==> src/rtl/irq_ctrl_pkg.sv <==
// Shared types for the interrupt controller: FSM states, register map, ID layout.
// Includes the fixed-priority helper used to pick the lowest pending, unmasked line.
package irq_ctrl_pkg;

    typedef enum logic [1:0] {
        ST_IDLE    = 2'd0,
        ST_REQUEST = 2'd1,
        ST_SERVICE = 2'd2
    } irq_state_e;

    localparam logic [1:0] ADDR_MASK    = 2'd0;
    localparam logic [1:0] ADDR_PENDING = 2'd1;
    localparam logic [1:0] ADDR_ID      = 2'd2;
    localparam logic [1:0] ADDR_STATE   = 2'd3;

    localparam int ID_VALID_BIT = 31;

    // Lowest set bit wins; returns 0 when nothing is set (callers gate on any-set).
    function automatic int unsigned lowest_set(input logic [15:0] v);
        int unsigned idx;
        idx = 0;
        for (int i = 15; i >= 0; i--) begin
            if (v[i]) idx = i;
        end
        return idx;
    endfunction

endpackage

==> src/rtl/irq_controller_if.sv <==
// Register bus plus coprocessor handshake between the MIPS core and the interrupt controller.
// The master side is the core; the slave side is irq_controller.
interface irq_controller_if #(
    parameter int ID_W = 4
);
    logic            i_we;
    logic [1:0]      i_addr;
    logic [31:0]     i_wdata;
    logic [31:0]     o_rdata;
    logic            i_exception;
    logic            i_eret;
    logic            o_external_interrupt;
    logic [ID_W-1:0] o_irq_id;

    modport master (
        output i_we, i_addr, i_wdata, i_exception, i_eret,
        input  o_rdata, o_external_interrupt, o_irq_id
    );

    modport slave (
        input  i_we, i_addr, i_wdata, i_exception, i_eret,
        output o_rdata, o_external_interrupt, o_irq_id
    );
endinterface

==> src/rtl/irq_sync_edge.sv <==
// One interrupt line: 2-flop synchroniser then edge register; o_rise pulses for one cycle
// two edges after the raw line rises, so the consumer latches it on the third edge. No backpressure.
module irq_sync_edge (
    input  logic i_clk,
    input  logic i_rst_n,
    input  logic i_async,
    output logic o_rise
);
    logic sync1, sync2, prev;

    always_ff @(posedge i_clk or negedge i_rst_n) begin
        if (!i_rst_n) begin
            sync1 <= 1'b0;
            sync2 <= 1'b0;
            prev  <= 1'b0;
        end else begin
            sync1 <= i_async;
            sync2 <= sync1;
            prev  <= sync2;
        end
    end

    assign o_rise = sync2 & ~prev;
endmodule

==> src/rtl/irq_controller.sv <==
// Latches synchronised rising edges as pending and presents one fixed-priority request at a time;
// request is registered (1 cycle after pending), held until exception accepts it or it is withdrawn.
module irq_controller
    import irq_ctrl_pkg::*;
#(
    parameter int N_IRQ = 8,
    parameter int ID_W  = 4
) (
    input  logic             i_clk,
    input  logic             i_rst_n,
    input  logic [N_IRQ-1:0] i_irq,
    irq_controller_if.slave  bus
);
    logic [N_IRQ-1:0] rise, pending, pending_nxt, mask, cand, id_sel;
    logic [ID_W-1:0]  winner, id_q;
    logic             ext_q, wr_mask, wr_pend, accept, id_live;
    irq_state_e       state;

    for (genvar k = 0; k < N_IRQ; k++) begin : g_line
        irq_sync_edge u_sync (
            .i_clk   (i_clk),
            .i_rst_n (i_rst_n),
            .i_async (i_irq[k]),
            .o_rise  (rise[k])
        );
    end

    assign cand    = pending & mask;
    assign winner  = ID_W'(lowest_set(16'(cand)));
    assign id_sel  = N_IRQ'(1) << id_q;
    assign id_live = |(pending & mask & id_sel);
    assign wr_mask = bus.i_we && (bus.i_addr == ADDR_MASK);
    assign wr_pend = bus.i_we && (bus.i_addr == ADDR_PENDING);
    assign accept  = (state == ST_REQUEST) && bus.i_exception;

    // A fresh edge is OR-ed in last so it survives a same-cycle W1C or acceptance clear.
    always_comb begin
        pending_nxt = pending;
        if (wr_pend) pending_nxt = pending_nxt & ~bus.i_wdata[N_IRQ-1:0];
        if (accept)  pending_nxt = pending_nxt & ~id_sel;
        pending_nxt = pending_nxt | rise;
    end

    always_ff @(posedge i_clk or negedge i_rst_n) begin
        if (!i_rst_n) begin
            pending <= '0;
            mask    <= '0;
        end else begin
            pending <= pending_nxt;
            if (wr_mask) mask <= bus.i_wdata[N_IRQ-1:0];
        end
    end

    always_ff @(posedge i_clk or negedge i_rst_n) begin
        if (!i_rst_n) begin
            state <= ST_IDLE;
            ext_q <= 1'b0;
            id_q  <= '0;
        end else begin
            case (state)
                ST_IDLE: begin
                    if (|cand) begin
                        id_q  <= winner;
                        ext_q <= 1'b1;
                        state <= ST_REQUEST;
                    end
                end
                ST_REQUEST: begin
                    if (bus.i_exception) begin
                        ext_q <= 1'b0;
                        state <= ST_SERVICE;
                    end else if (!id_live) begin
                        ext_q <= 1'b0;
                        state <= ST_IDLE;
                    end
                end
                ST_SERVICE: begin
                    if (bus.i_eret) state <= ST_IDLE;
                end
                default: begin
                    ext_q <= 1'b0;
                    state <= ST_IDLE;
                end
            endcase
        end
    end

    assign bus.o_external_interrupt = ext_q;
    assign bus.o_irq_id             = id_q;

    always_comb begin
        bus.o_rdata = '0;
        case (bus.i_addr)
            ADDR_MASK:    bus.o_rdata = 32'(mask);
            ADDR_PENDING: bus.o_rdata = 32'(pending);
            ADDR_ID: begin
                bus.o_rdata[ID_W-1:0]    = id_q;
                bus.o_rdata[ID_VALID_BIT] = (state == ST_REQUEST) || (state == ST_SERVICE);
            end
            default:      bus.o_rdata = 32'(state);
        endcase
    end
endmodule

==> src/flat_wrapper.sv <==
// flat-port wrapper written by rule: the top's interface ports become plain ports
module irq_controller_flat import irq_ctrl_pkg::*;
#(
    parameter int N_IRQ = 8,
    parameter int ID_W  = 4
)
  (i_clk, i_rst_n, i_irq, bus_i_we, bus_i_addr, bus_i_wdata, bus_i_exception, bus_i_eret, bus_o_rdata, bus_o_external_interrupt, bus_o_irq_id);
  irq_controller_if #(.ID_W(ID_W)) bus_i ();
  input  logic i_clk;
  input  logic i_rst_n;
  input  logic [N_IRQ-1:0] i_irq;
  input wire logic [$bits(bus_i.i_we)-1:0] bus_i_we;
  input wire logic [$bits(bus_i.i_addr)-1:0] bus_i_addr;
  input wire logic [$bits(bus_i.i_wdata)-1:0] bus_i_wdata;
  input wire logic [$bits(bus_i.i_exception)-1:0] bus_i_exception;
  input wire logic [$bits(bus_i.i_eret)-1:0] bus_i_eret;
  output wire logic [$bits(bus_i.o_rdata)-1:0] bus_o_rdata;
  output wire logic [$bits(bus_i.o_external_interrupt)-1:0] bus_o_external_interrupt;
  output wire logic [$bits(bus_i.o_irq_id)-1:0] bus_o_irq_id;
  assign bus_i.i_we = bus_i_we;
  assign bus_i.i_addr = bus_i_addr;
  assign bus_i.i_wdata = bus_i_wdata;
  assign bus_i.i_exception = bus_i_exception;
  assign bus_i.i_eret = bus_i_eret;
  assign bus_o_rdata = bus_i.o_rdata;
  assign bus_o_external_interrupt = bus_i.o_external_interrupt;
  assign bus_o_irq_id = bus_i.o_irq_id;
  irq_controller #(.N_IRQ(N_IRQ), .ID_W(ID_W)) u_core (.i_clk(i_clk), .i_rst_n(i_rst_n), .i_irq(i_irq), .bus(bus_i));
endmodule
==> config.mk <==
export PLATFORM = ihp-sg13g2
export DESIGN_NAME = irq_controller_flat
export DESIGN_NICKNAME = d
export VERILOG_FILES = /design/src/rtl/irq_ctrl_pkg.sv /design/src/rtl/irq_controller_if.sv /design/src/rtl/irq_sync_edge.sv /design/src/rtl/irq_controller.sv /design/src/flat_wrapper.sv
export SDC_FILE = /design/constraint.sdc
export NUM_CORES = 1
export LEC_CHECK = 0
export BUFFER_PORTS_ARGS = -buffer_cell sg13g2_buf_2
export CAP_MARGIN = 20
export CORE_ASPECT_RATIO = 1.4
export CORE_MARGIN = 25
export CORE_UTILIZATION = 37
export CTS_BUF_LIST = sg13g2_buf_8 sg13g2_buf_16
export DETAILED_ROUTE_END_ITERATION = 8
export PLACE_DENSITY = 0.62
export SYNTH_ARGS = -nofsm -noshare
export SYNTH_HDL_FRONTEND = slang
export SYNTH_SLANG_ARGS = --single-unit
==> constraint.sdc <==
create_clock -name i_clk -period 0.8 [get_ports i_clk]
set_input_delay 0.08 -clock i_clk [delete_from_list [all_inputs] [get_ports i_clk]]
set_output_delay 0.08 -clock i_clk [all_outputs]
set_load 0.02 [all_outputs]
==> ihp-sg13g2_excerpts/config.mk <==
# Excerpt of ihp-sg13g2/config.mk
# The design's config.mk overrides what is set with ?=.
export DONT_USE_CELLS += \
sg13g2_lgcp_1 \
sg13g2_sighold \
sg13g2_slgcp_1 \
sg13g2_dfrbp_2
export IO_PLACER_V ?= Metal2
export IO_PLACER_H ?= Metal3
export CORE_MARGIN ?= 17.5
export PLACE_DENSITY ?= 0.65
export MIN_ROUTING_LAYER    ?= Metal2
export MAX_ROUTING_LAYER    ?= Metal5
==> ihp-sg13g2_excerpts/tech.lef <==
# Excerpt of ihp-sg13g2/lef/sg13g2_tech.lef
LAYER Metal1
  TYPE ROUTING ;
  DIRECTION HORIZONTAL ;
  PITCH 0.42 ;
  WIDTH 0.16 ;
END Metal1
LAYER Metal2
  TYPE ROUTING ;
  DIRECTION VERTICAL ;
  PITCH 0.48 ;
  WIDTH 0.20 ;
END Metal2
LAYER Metal3
  TYPE ROUTING ;
  DIRECTION HORIZONTAL ;
  PITCH 0.42 ;
  WIDTH 0.20 ;
END Metal3
LAYER Metal4
  TYPE ROUTING ;
  DIRECTION VERTICAL ;
  PITCH 0.48 ;
  WIDTH 0.20 ;
END Metal4
LAYER Metal5
  TYPE ROUTING ;
  DIRECTION HORIZONTAL ;
  PITCH 0.42 ;
  WIDTH 0.20 ;
END Metal5
# Excerpt of ihp-sg13g2/lef/sg13g2_stdcell.lef
SITE CoreSite
  CLASS CORE ;
  SIZE 0.48 BY 3.78 ;
END CoreSite
==> ihp-sg13g2_excerpts/setRC.tcl <==
# Excerpt of ihp-sg13g2/setRC.tcl
# kohm/um and pF/um, for estimates until the routed wires are extracted.
set_layer_rc -layer Metal2 -resistance 2.53519E-03 -capacitance 1.69121E-04
set_layer_rc -layer Metal3 -resistance 1.54329E-03 -capacitance 1.82832E-04
set_layer_rc -layer Metal4 -resistance 6.31424E-04 -capacitance 1.66454E-04
set_layer_rc -layer Metal5 -resistance 6.84051E-04 -capacitance 8.57431E-05
set_wire_rc -signal -resistance 2.07259E-03 -capacitance 1.73072E-04
set_wire_rc -clock -resistance 2.48603E-03 -capacitance 1.44812E-04
==> ihp-sg13g2_excerpts/cells.lib <==
/* Parts of the Liberty data used for synthesis and timing (excerpt, values as in the source). It
   holds, for a selection of cell families, the type with the most instances after synthesis (run
   1). Some cells of the worst setup path after layout (run 1) are included. Some of that path's
   arcs have their delay table, with only the index points near the path's slews and loads. Where
   several tables fit an arc's edges, the slowest sets its delay; tables that set no delay on this
   path are left out. The other tables are samples, cut to their first index points. Everything else
   is left out. */
/* ihp-sg13g2/lib/sg13g2_stdcell_typ_1p20V_25C.lib */
library (sg13g2_stdcell_typ_1p20V_25C) {
  delay_model : table_lookup;
  capacitive_load_unit (1,pf);
  leakage_power_unit : "1pW";
  time_unit : "1ns";
  voltage_unit : "1V";
  nom_temperature : 25;
  nom_voltage : 1.2;
  operating_conditions (sg13g2_stdcell_typ_1p20V_25C) {
    process : 1;
    temperature : 25;
    voltage : 1.2;
  }
  power_lut_template (POWER_7x7ds1) {
    variable_1 : input_transition_time;
    variable_2 : total_output_net_capacitance;
  }
  lu_table_template (TIMING_DELAY_7x7ds1) {
    variable_1 : input_net_transition;
    variable_2 : total_output_net_capacitance;
  }
  power_lut_template (passive_POWER_7x1ds1) {
    variable_1 : input_transition_time;
  }
  cell (sg13g2_a21oi_1) {
    area : 9.072;
    cell_leakage_power : 114.477;
    pin (Y) {
      direction : "output";
      function : "!((A1*A2)+B1)";
      internal_power () {
        related_pin : "B1";
        rise_power (POWER_7x7ds1) {
          index_1 ("0.0186, 0.0966");
          index_2 ("0.001, 0.0234, 0.039");
          values ( \
            "0.00220478, 0.00264468, 0.0026041", \
            "0.00214634, 0.00240001, 0.00244723" \
          );
        }
      }
    }
    pin (A1) {
      direction : "input";
      capacitance : 0.00301392;
    }
    pin (A2) {
      direction : "input";
      capacitance : 0.00304949;
    }
    pin (B1) {
      direction : "input";
      capacitance : 0.00287829;
    }
  }
  cell (sg13g2_a22oi_1) {
    area : 10.8486;
    pin (Y) {
      direction : "output";
      function : "!((A1*A2)+(B1*B2))";
      timing () {
        related_pin : "B2";
        timing_sense : negative_unate;
        timing_type : combinational;
        when : "(A1 * !A2)";
        cell_rise (TIMING_DELAY_7x7ds1) {
          index_1 ("0.0186, 0.0966, 0.174");
          index_2 ("0.001, 0.0234");
          values ( \
            "0.0488768, 0.181292", \
            "0.0767183, 0.216653", \
            "0.0944001, 0.250369" \
          );
        }
      }
    }
    pin (A1) {
      direction : "input";
      capacitance : 0.00310361;
    }
    pin (A2) {
      direction : "input";
      capacitance : 0.00309569;
    }
    pin (B1) {
      direction : "input";
      capacitance : 0.00303787;
    }
    pin (B2) {
      direction : "input";
      capacitance : 0.00301539;
    }
  }
  cell (sg13g2_buf_1) {
    area : 7.2576;
    cell_leakage_power : 110.317;
    pin (X) {
      direction : "output";
      function : "A";
    }
    pin (A) {
      direction : "input";
      capacitance : 0.00226339;
    }
  }
  cell (sg13g2_dfrbpq_1) {
    area : 48.9888;
    cell_leakage_power : 510.516;
    pin (Q) {
      direction : "output";
      function : "IQ";
    }
    pin (CLK) {
      direction : "input";
      capacitance : 0.00276968;
      internal_power () {
        rise_power (passive_POWER_7x1ds1) {
          index_1 ("0.0186, 0.0966");
          values ( \
            "0.0110468, 0.0106605" \
          );
        }
      }
    }
    pin (D) {
      direction : "input";
      capacitance : 0.00141962;
    }
    pin (RESET_B) {
      direction : "input";
      capacitance : 0.00508666;
    }
    ff (IQ,IQN) {
      clear : "RESET_B'";
      clocked_on : "CLK";
      next_state : "D";
    }
  }
  cell (sg13g2_dfrbpq_2) {
    area : 50.8032;
    pin (Q) {
      direction : "output";
      function : "IQ";
      timing () {
        related_pin : "CLK";
        timing_sense : non_unate;
        timing_type : rising_edge;
        cell_rise (TIMING_DELAY_7x7ds1) {
          index_1 ("0.0186, 0.0966, 0.174");
          index_2 ("0.001, 0.0468, 0.078");
          values ( \
            "0.167479, 0.239245, 0.282804", \
            "0.205028, 0.276785, 0.320311", \
            "0.230715, 0.302456, 0.345941" \
          );
        }
      }
    }
    pin (CLK) {
      direction : "input";
      capacitance : 0.00277906;
    }
    pin (D) {
      direction : "input";
      capacitance : 0.00142328;
    }
    pin (RESET_B) {
      direction : "input";
      capacitance : 0.00513072;
    }
    ff (IQ,IQN) {
      clear : "RESET_B'";
      clocked_on : "CLK";
      next_state : "D";
    }
  }
  cell (sg13g2_nand2_1) {
    area : 7.2576;
    cell_leakage_power : 81.2456;
    pin (Y) {
      direction : "output";
      function : "!(A*B)";
    }
    pin (A) {
      direction : "input";
      capacitance : 0.00288593;
    }
    pin (B) {
      direction : "input";
      capacitance : 0.00297812;
    }
  }
  cell (sg13g2_nor2b_2) {
    area : 12.7008;
    pin (Y) {
      direction : "output";
      function : "!(A+!B_N)";
      timing () {
        related_pin : "B_N";
        timing_sense : positive_unate;
        timing_type : combinational;
        cell_rise (TIMING_DELAY_7x7ds1) {
          index_1 ("0.0186, 0.0966");
          index_2 ("0.001, 0.0468, 0.078");
          values ( \
            "0.0785573, 0.213982, 0.30378", \
            "0.116584, 0.252127, 0.34221" \
          );
        }
      }
    }
    pin (A) {
      direction : "input";
      capacitance : 0.00567165;
    }
    pin (B_N) {
      direction : "input";
      capacitance : 0.00268047;
    }
  }
  cell (sg13g2_o21ai_1) {
    area : 9.072;
    cell_leakage_power : 126.64;
    pin (Y) {
      direction : "output";
      function : "!((A1+A2)*B1)";
      timing () {
        related_pin : "A1";
        timing_sense : negative_unate;
        timing_type : combinational;
        cell_fall (TIMING_DELAY_7x7ds1) {
          index_1 ("0.0966, 0.174, 0.3294");
          index_2 ("0.001, 0.0234, 0.039");
          values ( \
            "0.0732122, 0.176555, 0.241735", \
            "0.089886, 0.206298, 0.274053", \
            "0.11147, 0.254549, 0.329951" \
          );
        }
      }
    }
    pin (A1) {
      direction : "input";
      capacitance : 0.00337155;
    }
    pin (A2) {
      direction : "input";
      capacitance : 0.0033406;
    }
    pin (B1) {
      direction : "input";
      capacitance : 0.00320963;
    }
  }
}
# Use of the excerpt's cells after synthesis (run 1)
[synth_cells_by_type] cell_type="dfrbpq_1" n=46 total_area_um2=2253.5
[synth_cells_by_type] cell_type="buf_1" n=26 total_area_um2=188.7
[synth_cells_by_type] cell_type="a21oi_1" n=21 total_area_um2=190.5
[synth_cells_by_type] cell_type="nand2_1" n=20 total_area_um2=145.2
[synth_cells_by_type] cell_type="o21ai_1" n=19 total_area_um2=172.4
[synth_cells_by_type] cell_type="a22oi_1" n=5 total_area_um2=54.2
[synth_cells_by_type] cell_type="nor2b_2" n=1 total_area_um2=12.7
[synth_cells_by_type] cell_type="types not in the excerpt (21)" n=72 total_area_um2=809.2
[synth_cells_by_type] cell_type="total" n=210 total_area_um2=3826.4

# Slew, load and delay along the final worst setup path (run 1)
# Extracted parasitics: loads include the wires, and delays are computed at the effective capacitance, not at the whole load.
[layout_path_start] kind="register to register" launch_clock_arrival_ns=0.1717
[layout_path_arcs] cell_type="dfrbpq_2" arc="CLK to Q" edges="rise to rise" wire_delay_in_ns=0.0000 in_slew_ns=0.0293 fanout=7 load_cap_pF=0.0339 cell_delay_ns=0.2237 out_arrival_ns=0.3954
[layout_path_arcs] cell_type="nor2b_2" arc="B_N to Y" edges="rise to rise" wire_delay_in_ns=0.0005 in_slew_ns=0.0794 fanout=2 load_cap_pF=0.0139 cell_delay_ns=0.1462 out_arrival_ns=0.5422
[layout_path_arcs] cell_type="a21oi_1" arc="A2 to Y" edges="rise to fall" wire_delay_in_ns=0.0002 in_slew_ns=0.0740 fanout=1 load_cap_pF=0.0042 cell_delay_ns=0.0786 out_arrival_ns=0.6209
[layout_path_arcs] cell_type="a22oi_1" arc="B2 to Y" edges="fall to rise" wire_delay_in_ns=0.0000 in_slew_ns=0.0495 fanout=1 load_cap_pF=0.0089 cell_delay_ns=0.1078 out_arrival_ns=0.7288
[layout_path_arcs] cell_type="o21ai_1" arc="A1 to Y" edges="rise to fall" wire_delay_in_ns=0.0001 in_slew_ns=0.1132 fanout=2 load_cap_pF=0.0130 cell_delay_ns=0.1338 out_arrival_ns=0.8628
[layout_path_arcs] cell_type="o21ai_1" arc="A2 to Y" edges="fall to rise" wire_delay_in_ns=0.0001 in_slew_ns=0.0990 fanout=1 load_cap_pF=0.0035 cell_delay_ns=0.1068 out_arrival_ns=0.9696
[layout_capture] arrival_time_ns=0.9696 t_required_ns=0.8407 setup_slack_ns=-0.1289

==> flow_summary.ini, run 1 <==
[logic_synthesis]
syn_area_um2 = 3827
synthCells = 210
yosys.area.top_type = dfrbpq_1
ys_seq_area_share_pct = 58.89
synth_top_area_share_pct = 58.89
synthTopCellsByArea = dfrbpq_1, a21oi_1, buf_1
yosysUniqueCellTypes = 28
ys_ff_latch = 46
syn_avg_cell_area_um2 = 18.22
yosysMostFrequentCell = dfrbpq_1
yosys_warnings = 1
synth_commonest_cells = dfrbpq_1, buf_1, a21oi_1
yosys_most_used_dff = dfrbpq_1

[grt]
grt_antenna_before_repair = 0
grt_max_degree = 9
grt_use_total_pct = 5.026
grt_pass1_wl_um = 12310
gr-total-overflow = 0
grt_pass1_vias = 1841

[timing]
drv_fanout = 0
fin_skew_ns = 0.001597
slew_viol_final = 0
setup_slack_ns = -0.1289
hold_ws_ns = 0.04714
fmax_mhz = 1077
worstMarginPinSlew_ns = 0.2404
hold_viol_final = 0
finalCritPeriodShare_pct = 116.1
layout_min_cycle_time_ns = 0.9289
grt_setup_unrepaired = yes
setup_viol = 17
slew_headroom_pct = 90.41

[pwr]
peakVddDrop_uv = 8790
finalPower_w = 0.007656
power_leakage_nw = 325.9
p_per_area_nw_per_um2 = 1410

[clock_tree]
cts_tree = done
clock_latency_ns = 0.17
cts_root_buf = buf_8
numCtsBuffers = 9
clockBufferDepth = 2
clkTransAtPathRegs_ns = 0.03
h-tree-depth = 3
cts.sinks = 46

[place]
dpl.hpwl_um = 6422
place_congestion = 0.4935
portBuffers = 35
dp_slack_ns = -0.1151
placed_cell_area_um2 = 4551

[critical_path]
arrival_ns = 0.97
r2r_slack_ns = -0.13
startpoint_type = flop
rr_worst_depth = 5
end_kind = flop
path_class = reg2reg
critPathMaxFanout = 7
rr_startpoint = u_core.bus.o_irq_id[1]
timing.rr.end = u_core.bus.o_external_interrupt
crit_required_ns = 0.84

[layout]
final_cell_area_um2 = 5431
fin_util_pct = 54.24
antenna_cells_inserted = 0
num-fill-cells = 561
layout-area-overhead-vs-synth_pct = 41.92
nets = 383
drive_gt1_share_pct = 32.55

[drt]
routed-via-count = 1762
drtPass1Iterations = 4
wl_um = 8334
post-route-drc-count = 0
drtIter0Drc = 129
drt-vias-per-instance = 5.167
metal2_length_um = 4787
dr_wl_metal3_um = 3248
wl_metal4_um = 297
ant_nets = 0
routedWlPerCell_um = 24.44

[hold_path]
hold_depth = 2
hold_class = in2reg
hold_start = bus_i_eret
min_to = u_core.state[1]

[status]
status = complete, but fails checks
violations = setup timing

[floorplan]
dieArea_um2 = 23160
initial_core_util_pct = 38.22
die_h_um = 170.3
coreArea_um2 = 10010
die_w_um = 136.0
num_io_pins = 84
tap_cells = 0
row_count = 31

[job]
maxCapViolations = 0
## logic make-up after synthesis
kind of cell           count (synthesis)  synth area share, %
buffers and inverters                 44                8.725
multiplexers                          11                6.307
AND/OR/NAND/NOR                       62                14.60
flip-flops                            46                58.89
AO/OA/AOI/OAI                         46                11.28
other                                  1               0.1897
## cell usage in the layout (no fill, tap or decap), types with 15 or more instances in the layout
cell	count
o21ai_1	19
buf_2	47
dfrbpq_2	16
buf_8	26
dfrbpq_1	30
nand2_1	16
inv_1	19
buf_1	49
a21oi_1	15
tielo	24
## registers in the layout, summed over array words and instances, names as in the netlist
register / count
u_core.mask: 8
u_core.g_line.u_sync.sync2: 8
u_core.g_line.u_sync.prev: 8
u_core.bus.o_irq_id: 3
u_core.state: 2
u_core.g_line.u_sync.sync1: 8
u_core.pending: 8
u_core.bus.o_external_interrupt: 1
## cell type report
| cell class | instances | area (um2) | area share (%) |
|---|---|---|---|
| clock inverters | 7 | 38.10 | 0.7016 |
| flip-flops and latches | 46 | 2283 | 42.03 |
| clock buffers | 9 | 212.3 | 3.909 |
| multi-input cells | 119 | 1308 | 24.09 |
| tie cells | 24 | 174.2 | 3.207 |
| repair buffers | 123 | 1343 | 24.72 |
| inverters | 13 | 72.58 | 1.336 |
## layer usage
layer   vias up  GRT usage, %  part of all wire, %
Metal5        -             0                    0
Metal4        0             0                  3.6
Metal3       39         6.988                   39
Metal2      764         13.84                   57
Metal1      959             -                    -
## worst max-delay path by stage
stage                                start                         endpoint  slack (ns)  cells past startpoint
global placement         u_core.pending[7]           u_core.bus.o_irq_id[0]       -0.13                      6
detailed placement       u_core.pending[7]           u_core.bus.o_irq_id[0]       -0.12                      6
global route                u_core.mask[5]                  u_core.state[0]       -0.18                      6
floorplan           u_core.bus.o_irq_id[0]  u_core.bus.o_external_interrupt       -0.02                      6
finish              u_core.bus.o_irq_id[1]  u_core.bus.o_external_interrupt       -0.13                      5
CTS                         u_core.mask[2]                   bus_o_rdata[2]       -0.11                      5
## worst max-delay path: stages, from the launching register on
cell	delay, ns
dfrbpq_2	0.22
nor2b_2	0.15
a21oi_1	0.08
a22oi_1	0.11
o21ai_1	0.13
o21ai_1	0.11
## metrics by stage
| stage | setup TNS, ns | instances |
|---|---|---|
| floorplan | -0.06975 | 233 |
| global placement | -0.8074 | 297 |
| detailed placement | -0.8044 | 297 |
| CTS | -0.8512 | 330 |
| global route | -1.889 | 341 |
| finish | -0.8827 | 341 |
## power breakdown
part           total, W  internal (W)  switching, W
clock network   0.00145      0.000853      0.000597
logic           0.00240       0.00129       0.00111
registers       0.00380       0.00359      0.000213
## repair_timing
action                     CTS  global route
hold buffers                 8             0
setup endpoints to repair   19            20
pin swaps                   14            17
hold endpoints to repair     8             0
resized for setup           32            27
setup buffers                9            12
Note: power is estimated with default switching activity, not from simulation.
==> run 2, diff against run 1 <==
--- a/config.mk
+++ b/config.mk
@@ -5,6 +5,7 @@
 export SDC_FILE = /design/constraint.sdc
 export NUM_CORES = 1
 export LEC_CHECK = 0
+export ABC_AREA = 1
 export BUFFER_PORTS_ARGS = -buffer_cell sg13g2_buf_2
 export CAP_MARGIN = 20
 export CORE_ASPECT_RATIO = 1.4
==> run 2 against run 1 <==
The flow still finishes with violations (setup timing). Non-clock buffer count shrank 10. Core utilization shrank 0.59 points. Clock power about the same. Final cell count up 6.2%. Power fell by 6.8%. Register-to-register slack improved by 0.04 ns. Combinational power shrank 18%. Routed wire length is 8.0% lower. Cell area is 1.6% lower. Sequential cell count unchanged. Critical path type unchanged. Critical endpoint unchanged. Largest cell class unchanged. Largest power group unchanged.
==> flow_summary.ini, run 2 <==
[status]
status = complete, but fails checks
violations = setup timing

[clock_tree]
numCtsBuffers = 9
clock_latency_ns = 0.17
h-tree-depth = 3
clkTransAtPathRegs_ns = 0.03
cts_tree = done
clockBufferDepth = 2
cts_root_buf = buf_8
cts.sinks = 46

[drt]
ant_nets = 0
drtPass1Iterations = 4
wl_um = 7669
routedWlPerCell_um = 21.19
drt-vias-per-instance = 4.848
post-route-drc-count = 0
routed-via-count = 1755
drtIter0Drc = 121

[grt]
grt_pass1_wl_um = 11660
grt_antenna_before_repair = 0
grt_max_degree = 9
grt_pass1_vias = 1777
gr-total-overflow = 0
grt_use_total_pct = 4.769

[logic_synthesis]
syn_avg_cell_area_um2 = 16.18
yosys_warnings = 1
yosys_most_used_dff = dfrbpq_1
yosys.area.top_type = dfrbpq_1
yosysUniqueCellTypes = 20
synth_commonest_cells = nand2_1, dfrbpq_1, buf_1, inv_1, o21ai_1
ys_seq_area_share_pct = 59.51
syn_area_um2 = 3787
synthTopCellsByArea = dfrbpq_1, nand2_1, buf_1
yosysMostFrequentCell = nand2_1
synthCells = 234
ys_ff_latch = 46
synth_top_area_share_pct = 59.51

[timing]
slew_headroom_pct = 90.50
fmax_mhz = 1128
setup_slack_ns = -0.08620
layout_min_cycle_time_ns = 0.8862
drv_fanout = 0
grt_setup_unrepaired = yes
setup_viol = 6
worstMarginPinSlew_ns = 0.2383
hold_viol_final = 0
finalCritPeriodShare_pct = 110.8
fin_skew_ns = 0.002047
slew_viol_final = 0

[floorplan]
die_h_um = 169.7
tap_cells = 0
row_count = 31
dieArea_um2 = 22990
initial_core_util_pct = 38.04
num_io_pins = 84
die_w_um = 135.5
coreArea_um2 = 9956

[critical_path]
critPathMaxFanout = 6
end_kind = flop
worstPathCellList = inv_4, nor3_2, nand2_1, nand2_2, nor2_2, nand2_2, nand2_2, nand2_1, nand2_1, nand2_1
rr_worst_depth = 10
path_class = reg2reg
arrival_ns = 0.94
crit_required_ns = 0.86
slowest_delay_ns = 0.24
r2r_slack_ns = -0.09
startpoint_type = flop
cpMostUsedCell = nand2_1
critical_path.slowest_cell = dfrbpq_2

[pwr]
swShare_pct = 25.10
switchingPower_w = 0.001790
peakVddDrop_uv = 9514
p_per_area_nw_per_um2 = 1335
combPwrFrac_pct = 27.5
clkPwrFrac_pct = 20.2
finalPower_w = 0.007131
seq_power_share_pct = 52.4
p_int_w = 0.005341
power_leakage_nw = 325.4

[layout]
fin_util_pct = 53.65
finalNonFillerCells = 362
antenna_cells_inserted = 0
layout_common_cells = buf_2, buf_1, dfrbpq_1
num-fill-cells = 564
multiInputGateArea_um2 = 1346
drive_gt1_share_pct = 37.85
regArea_um2 = 2273
layout-area-overhead-vs-synth_pct = 41.06
final_common_cell = buf_2
nets = 404

[job]
maxCapViolations = 0

[place]
dpl.hpwl_um = 5975
place_congestion = 0.5185
portBuffers = 35
placed_cells = 324

[hold_path]
hold_depth = 2
hold_class = in2reg
-- run 2: area by class of cell --
type	count	share of cell area, %
sequential	46	42.56
multi-input combinational	134	25.20
timing repair buffer	113	20.89
clock buffer	9	3.974
inverter	29	3.397
tie	24	3.261
clock inverter	7	0.7133
-- run 2: power groups by stage --
stage	combinational [W]	clock, W	sequential [W]
floorplan	0.000794	0	0.00374
global placement	0.00153	0	0.00370
detailed placement	0.00154	0	0.00370
CTS	0.00180	0.00148	0.00371
global route	0.00218	0.00156	0.00376
finish	0.00196	0.00144	0.00373
-- run 2: layer usage --
metal | global-route usage [%] | wire (um)
Metal3 | 6.444 | 2856
Metal4 | 0 | 139
Metal2 | 13.35 | 4673
Metal5 | 0 | 0
-- run 2: metrics by stage --
stage                     instance area [um2]  worst slack (ns)  hold slack [ns]   TNS, ns
final                                    5342          -0.08620          0.05008   -0.2870
after global routing                     5342           -0.1459          0.04148    -1.090
after CTS                                5167          -0.07381          0.03866   -0.3347
after detailed placement                 4619          -0.08693           0.1711   -0.1929
after global placement                   4619          -0.08417           0.1707   -0.1686
after floorplan                          3997          -0.02302           0.1122  -0.02302
-- run 2: cell families (layout without fill, tap and decap cells) --
kind of cell           count (synthesis)  after routing  share of synthesized area [%]
muxes                                  8              8                          3.833
and+or+nand+nor                       99             99                          20.80
buffers and inverters                 53            158                          9.104
other                                  1             24                         0.1917
DFF                                   46             46                          59.51
AOI/OAI and AO/OA                     27             27                          6.563
-- run 2: path summary, 6_finish.rpt --
kind,from,end
max,u_core.bus.o_irq_id[2],u_core.bus.o_external_interrupt
min,bus_i_eret,u_core.state[1]
max reg2reg,u_core.bus.o_irq_id[2],u_core.bus.o_external_interrupt
min reg2reg,u_core.g_line[7].u_sync.sync1,u_core.g_line[7].u_sync.sync2
max in group asynchronous,i_rst_n,u_core.state[1]
min in group asynchronous,i_rst_n,u_core.g_line[0].u_sync.sync1
-- run 2: repair_timing --
action / CTS / global route
gates cloned: 0 / 0
endpoints found under the hold margin: 8 / 0
pin swaps: 13 / 27
endpoints found under the setup margin: 10 / 18
hold buffers: 8 / 0
gates resized for setup: 24 / 42
setup buffers: 10 / 11
-- run 2: worst max-delay path, delay by kind of cell, from the launching register on --
family        cells  cell delay, ns
buf+inv           1            0.06
flops             1            0.24
simple gates      9            0.48
==> run 3, diff against run 2 <==
--- a/config.mk
+++ b/config.mk
@@ -16,4 +16,5 @@
 export PLACE_DENSITY = 0.62
 export SYNTH_ARGS = -nofsm -noshare
 export SYNTH_HDL_FRONTEND = slang
+export SYNTH_HIERARCHICAL = 1
 export SYNTH_SLANG_ARGS = --single-unit
==> run 3 against run 2 <==
The run still ends with setup timing unresolved. Setup slack worse by 0.017 ns. Combinational power grew 17%. Power up 5.5%. Non-clock buffer count rose by 21. Sequential share of layout area shrank 1.8 points. Global-route usage grew 0.17 points. Sequential cell count unchanged. Sequential power rose by 1%. Die area up 1.9%. Register-to-register slack got worse by 0.02 ns. Final cell count is 6.6% higher.
==> flow_summary.ini, run 3 <==
[critical_path]
crit_required_ns = 0.86
rr_worst_depth = 11
arrival_ns = 0.96
critPathMaxFanout = 6
end_kind = flop
startpoint_type = flop
path_class = reg2reg

[timing]
fmax_mhz = 1108
grt_setup_unrepaired = yes
setup_slack_ns = -0.1029
drv_fanout = 0
tns_ns = -0.5972
slew_headroom_pct = 92.38
slew_viol_final = 0
layout_min_cycle_time_ns = 0.9029
worstMarginPinSlew_ns = 0.1912
hold_ws_ns = 0.04824
hold_viol_final = 0
finalCritPeriodShare_pct = 112.9
fin_skew_ns = 0.002944
setup_viol = 13

[grt]
gr-total-overflow = 0
grt_pass1_vias = 1892
grt_use_total_pct = 4.944
grt_antenna_before_repair = 0
grt_max_degree = 9
grt_pass1_wl_um = 12320

[floorplan]
dieArea_um2 = 23430
die_h_um = 171.4
row_count = 31
die_w_um = 136.7
coreArea_um2 = 10070
tap_cells = 0
initial_core_util_pct = 38.67
num_io_pins = 84

[logic_synthesis]
yosys_warnings = 12
synth_xor_area_share_pct = 0
yosysUniqueCellTypes = 21
yosys_most_used_dff = dfrbpq_1
yosysMostFrequentCell = dfrbpq_1
synthCells = 237
yosys.area.top_type = dfrbpq_1
ys_ff_latch = 46
synth_commonest_cells = dfrbpq_1, nand2_1, buf_1
synth_compound_area_share_pct = 8.198
synth-simple-area-share_pct = 20.50
syn_avg_cell_area_um2 = 16.43
ys_seq_area_share_pct = 57.88
syn_area_um2 = 3894
muxShareOfSynthArea_pct = 3.775
synth_top_area_share_pct = 57.88
synthTopCellsByArea = dfrbpq_1, nand2_1, buf_1
synth_comb_area_leader = simple AND/OR/NAND/NOR gates

[drt]
ant_nets = 0
wl_um = 8098
post-route-drc-count = 0
routed-via-count = 1821
dr_wl_metal3_um = 3382
routedWlPerCell_um = 20.98
wl_metal4_um = 100
drt-vias-per-instance = 4.718
drtPass1Iterations = 4
drtIter0Drc = 91
metal2_length_um = 4615

[pwr]
power_leakage_nw = 317.6
peakVddDrop_uv = 9870
p_per_area_nw_per_um2 = 1344

[layout]
layout_common_cells = buf_1, buf_2, dfrbpq_1
layout-area-overhead-vs-synth_pct = 43.66
nets = 428
drive_gt1_share_pct = 40.16
final_common_cell = buf_1
antenna_cells_inserted = 0

[clock_tree]
cts_tree = done
h-tree-depth = 3
cts.sinks = 46
cts_root_buf = buf_8
clock_latency_ns = 0.18
clockBufferDepth = 2
numCtsBuffers = 9
clkTransAtPathRegs_ns = 0.03

[place]
dpl.hpwl_um = 6300
portBuffers = 35
place_congestion = 0.5236

[status]
violations = setup timing
status = complete, but fails checks

[hold_path]
hold_class = in2reg
hold_depth = 2

[job]
maxCapViolations = 0
==> run 3: through the flow <==
step | total power (W) | setup slack [ns] | util, % | cell area (um2) | cells
global placement | 0.005456 | -0.09076 | 48.01 | 4834 | 344
CTS | 0.007226 | -0.1272 | 53.42 | 5378 | 378
floorplan | 0.004664 | -0.04577 | - | 4082 | 260
finish | 0.007520 | -0.1029 | 55.56 | 5594 | 386
global route | 0.007928 | -0.1671 | 55.56 | 5594 | 386
detailed placement | 0.005503 | -0.1370 | 48.01 | 4834 | 344
==> run 3: cell type report <==
type                            count  area [um2]
Timing Repair Buffer              134        1299
Multi-Input combinational cell    134        1379
Inverter                           32       212.3
Clock inverter                      7       38.10
Clock buffer                        9       212.3
Sequential cell                    46        2279
Fill cell                         573        4474
Tie cell                           24       174.2
==> run 3: final timing paths <==
path / startpoint / end / slack [ns]
max: u_core/bus.o_irq_id[0] / u_core/bus.o_external_interrupt / -0.10
min reg2reg: u_core/g_line[7].u_sync/sync1 / u_core/g_line[7].u_sync/sync2 / 0.19
max reg2reg: u_core/bus.o_irq_id[0] / u_core/bus.o_external_interrupt / -0.10
min in group asynchronous: i_rst_n / u_core/g_line[4].u_sync/prev / 0.14
min: bus_i_eret / u_core/state[1] / 0.05
max in group asynchronous: i_rst_n / u_core/mask[2] / 0.38
==> run 3: repair_timing <==
action,4_1_cts,5_1_grt
pin swaps,13,19
setup buffers,11,9
hold endpoints to repair,8,0
setup endpoints to repair,21,24
hold buffers,8,0
gates resized for setup,25,43
==> run 3: logic make-up (layout without fill, tap and decap cells) <==
kind of cell    count (synthesis)  in the layout
compound gates                 32             32
simple gates                   94             94
other cells                     1             24
buf+inv                        56            182
mux                             8              8
flops                          46             46
==> run 3: where the power goes <==
group          switching [W]  total (W)  internal [W]
Clock               0.000604    0.00146      0.000853
Sequential          0.000200    0.00377       0.00357
Combinational        0.00112    0.00229       0.00117
==> run 3: per-layer routing <==
metal   share of wire, %  vias up  global-route usage [%]
Metal4               1.2        0                       0
Metal3                42       16                   7.464
Metal2                57      772                   12.88
Metal5                 0        -                       0
Metal1                 -     1033                       -
==> run 3: critical path: stages, from the launching register on <==
cell and delay (ns):
dfrbpq_2 0.23, inv_2 0.04, nand2_2 0.04, nor2_2 0.04, nand2_2 0.04, nand2_2 0.06
nor2_2 0.06, nand2_2 0.06, nand2_2 0.04, nand3_1 0.08, nand2_1 0.05, nand2_1 0.04
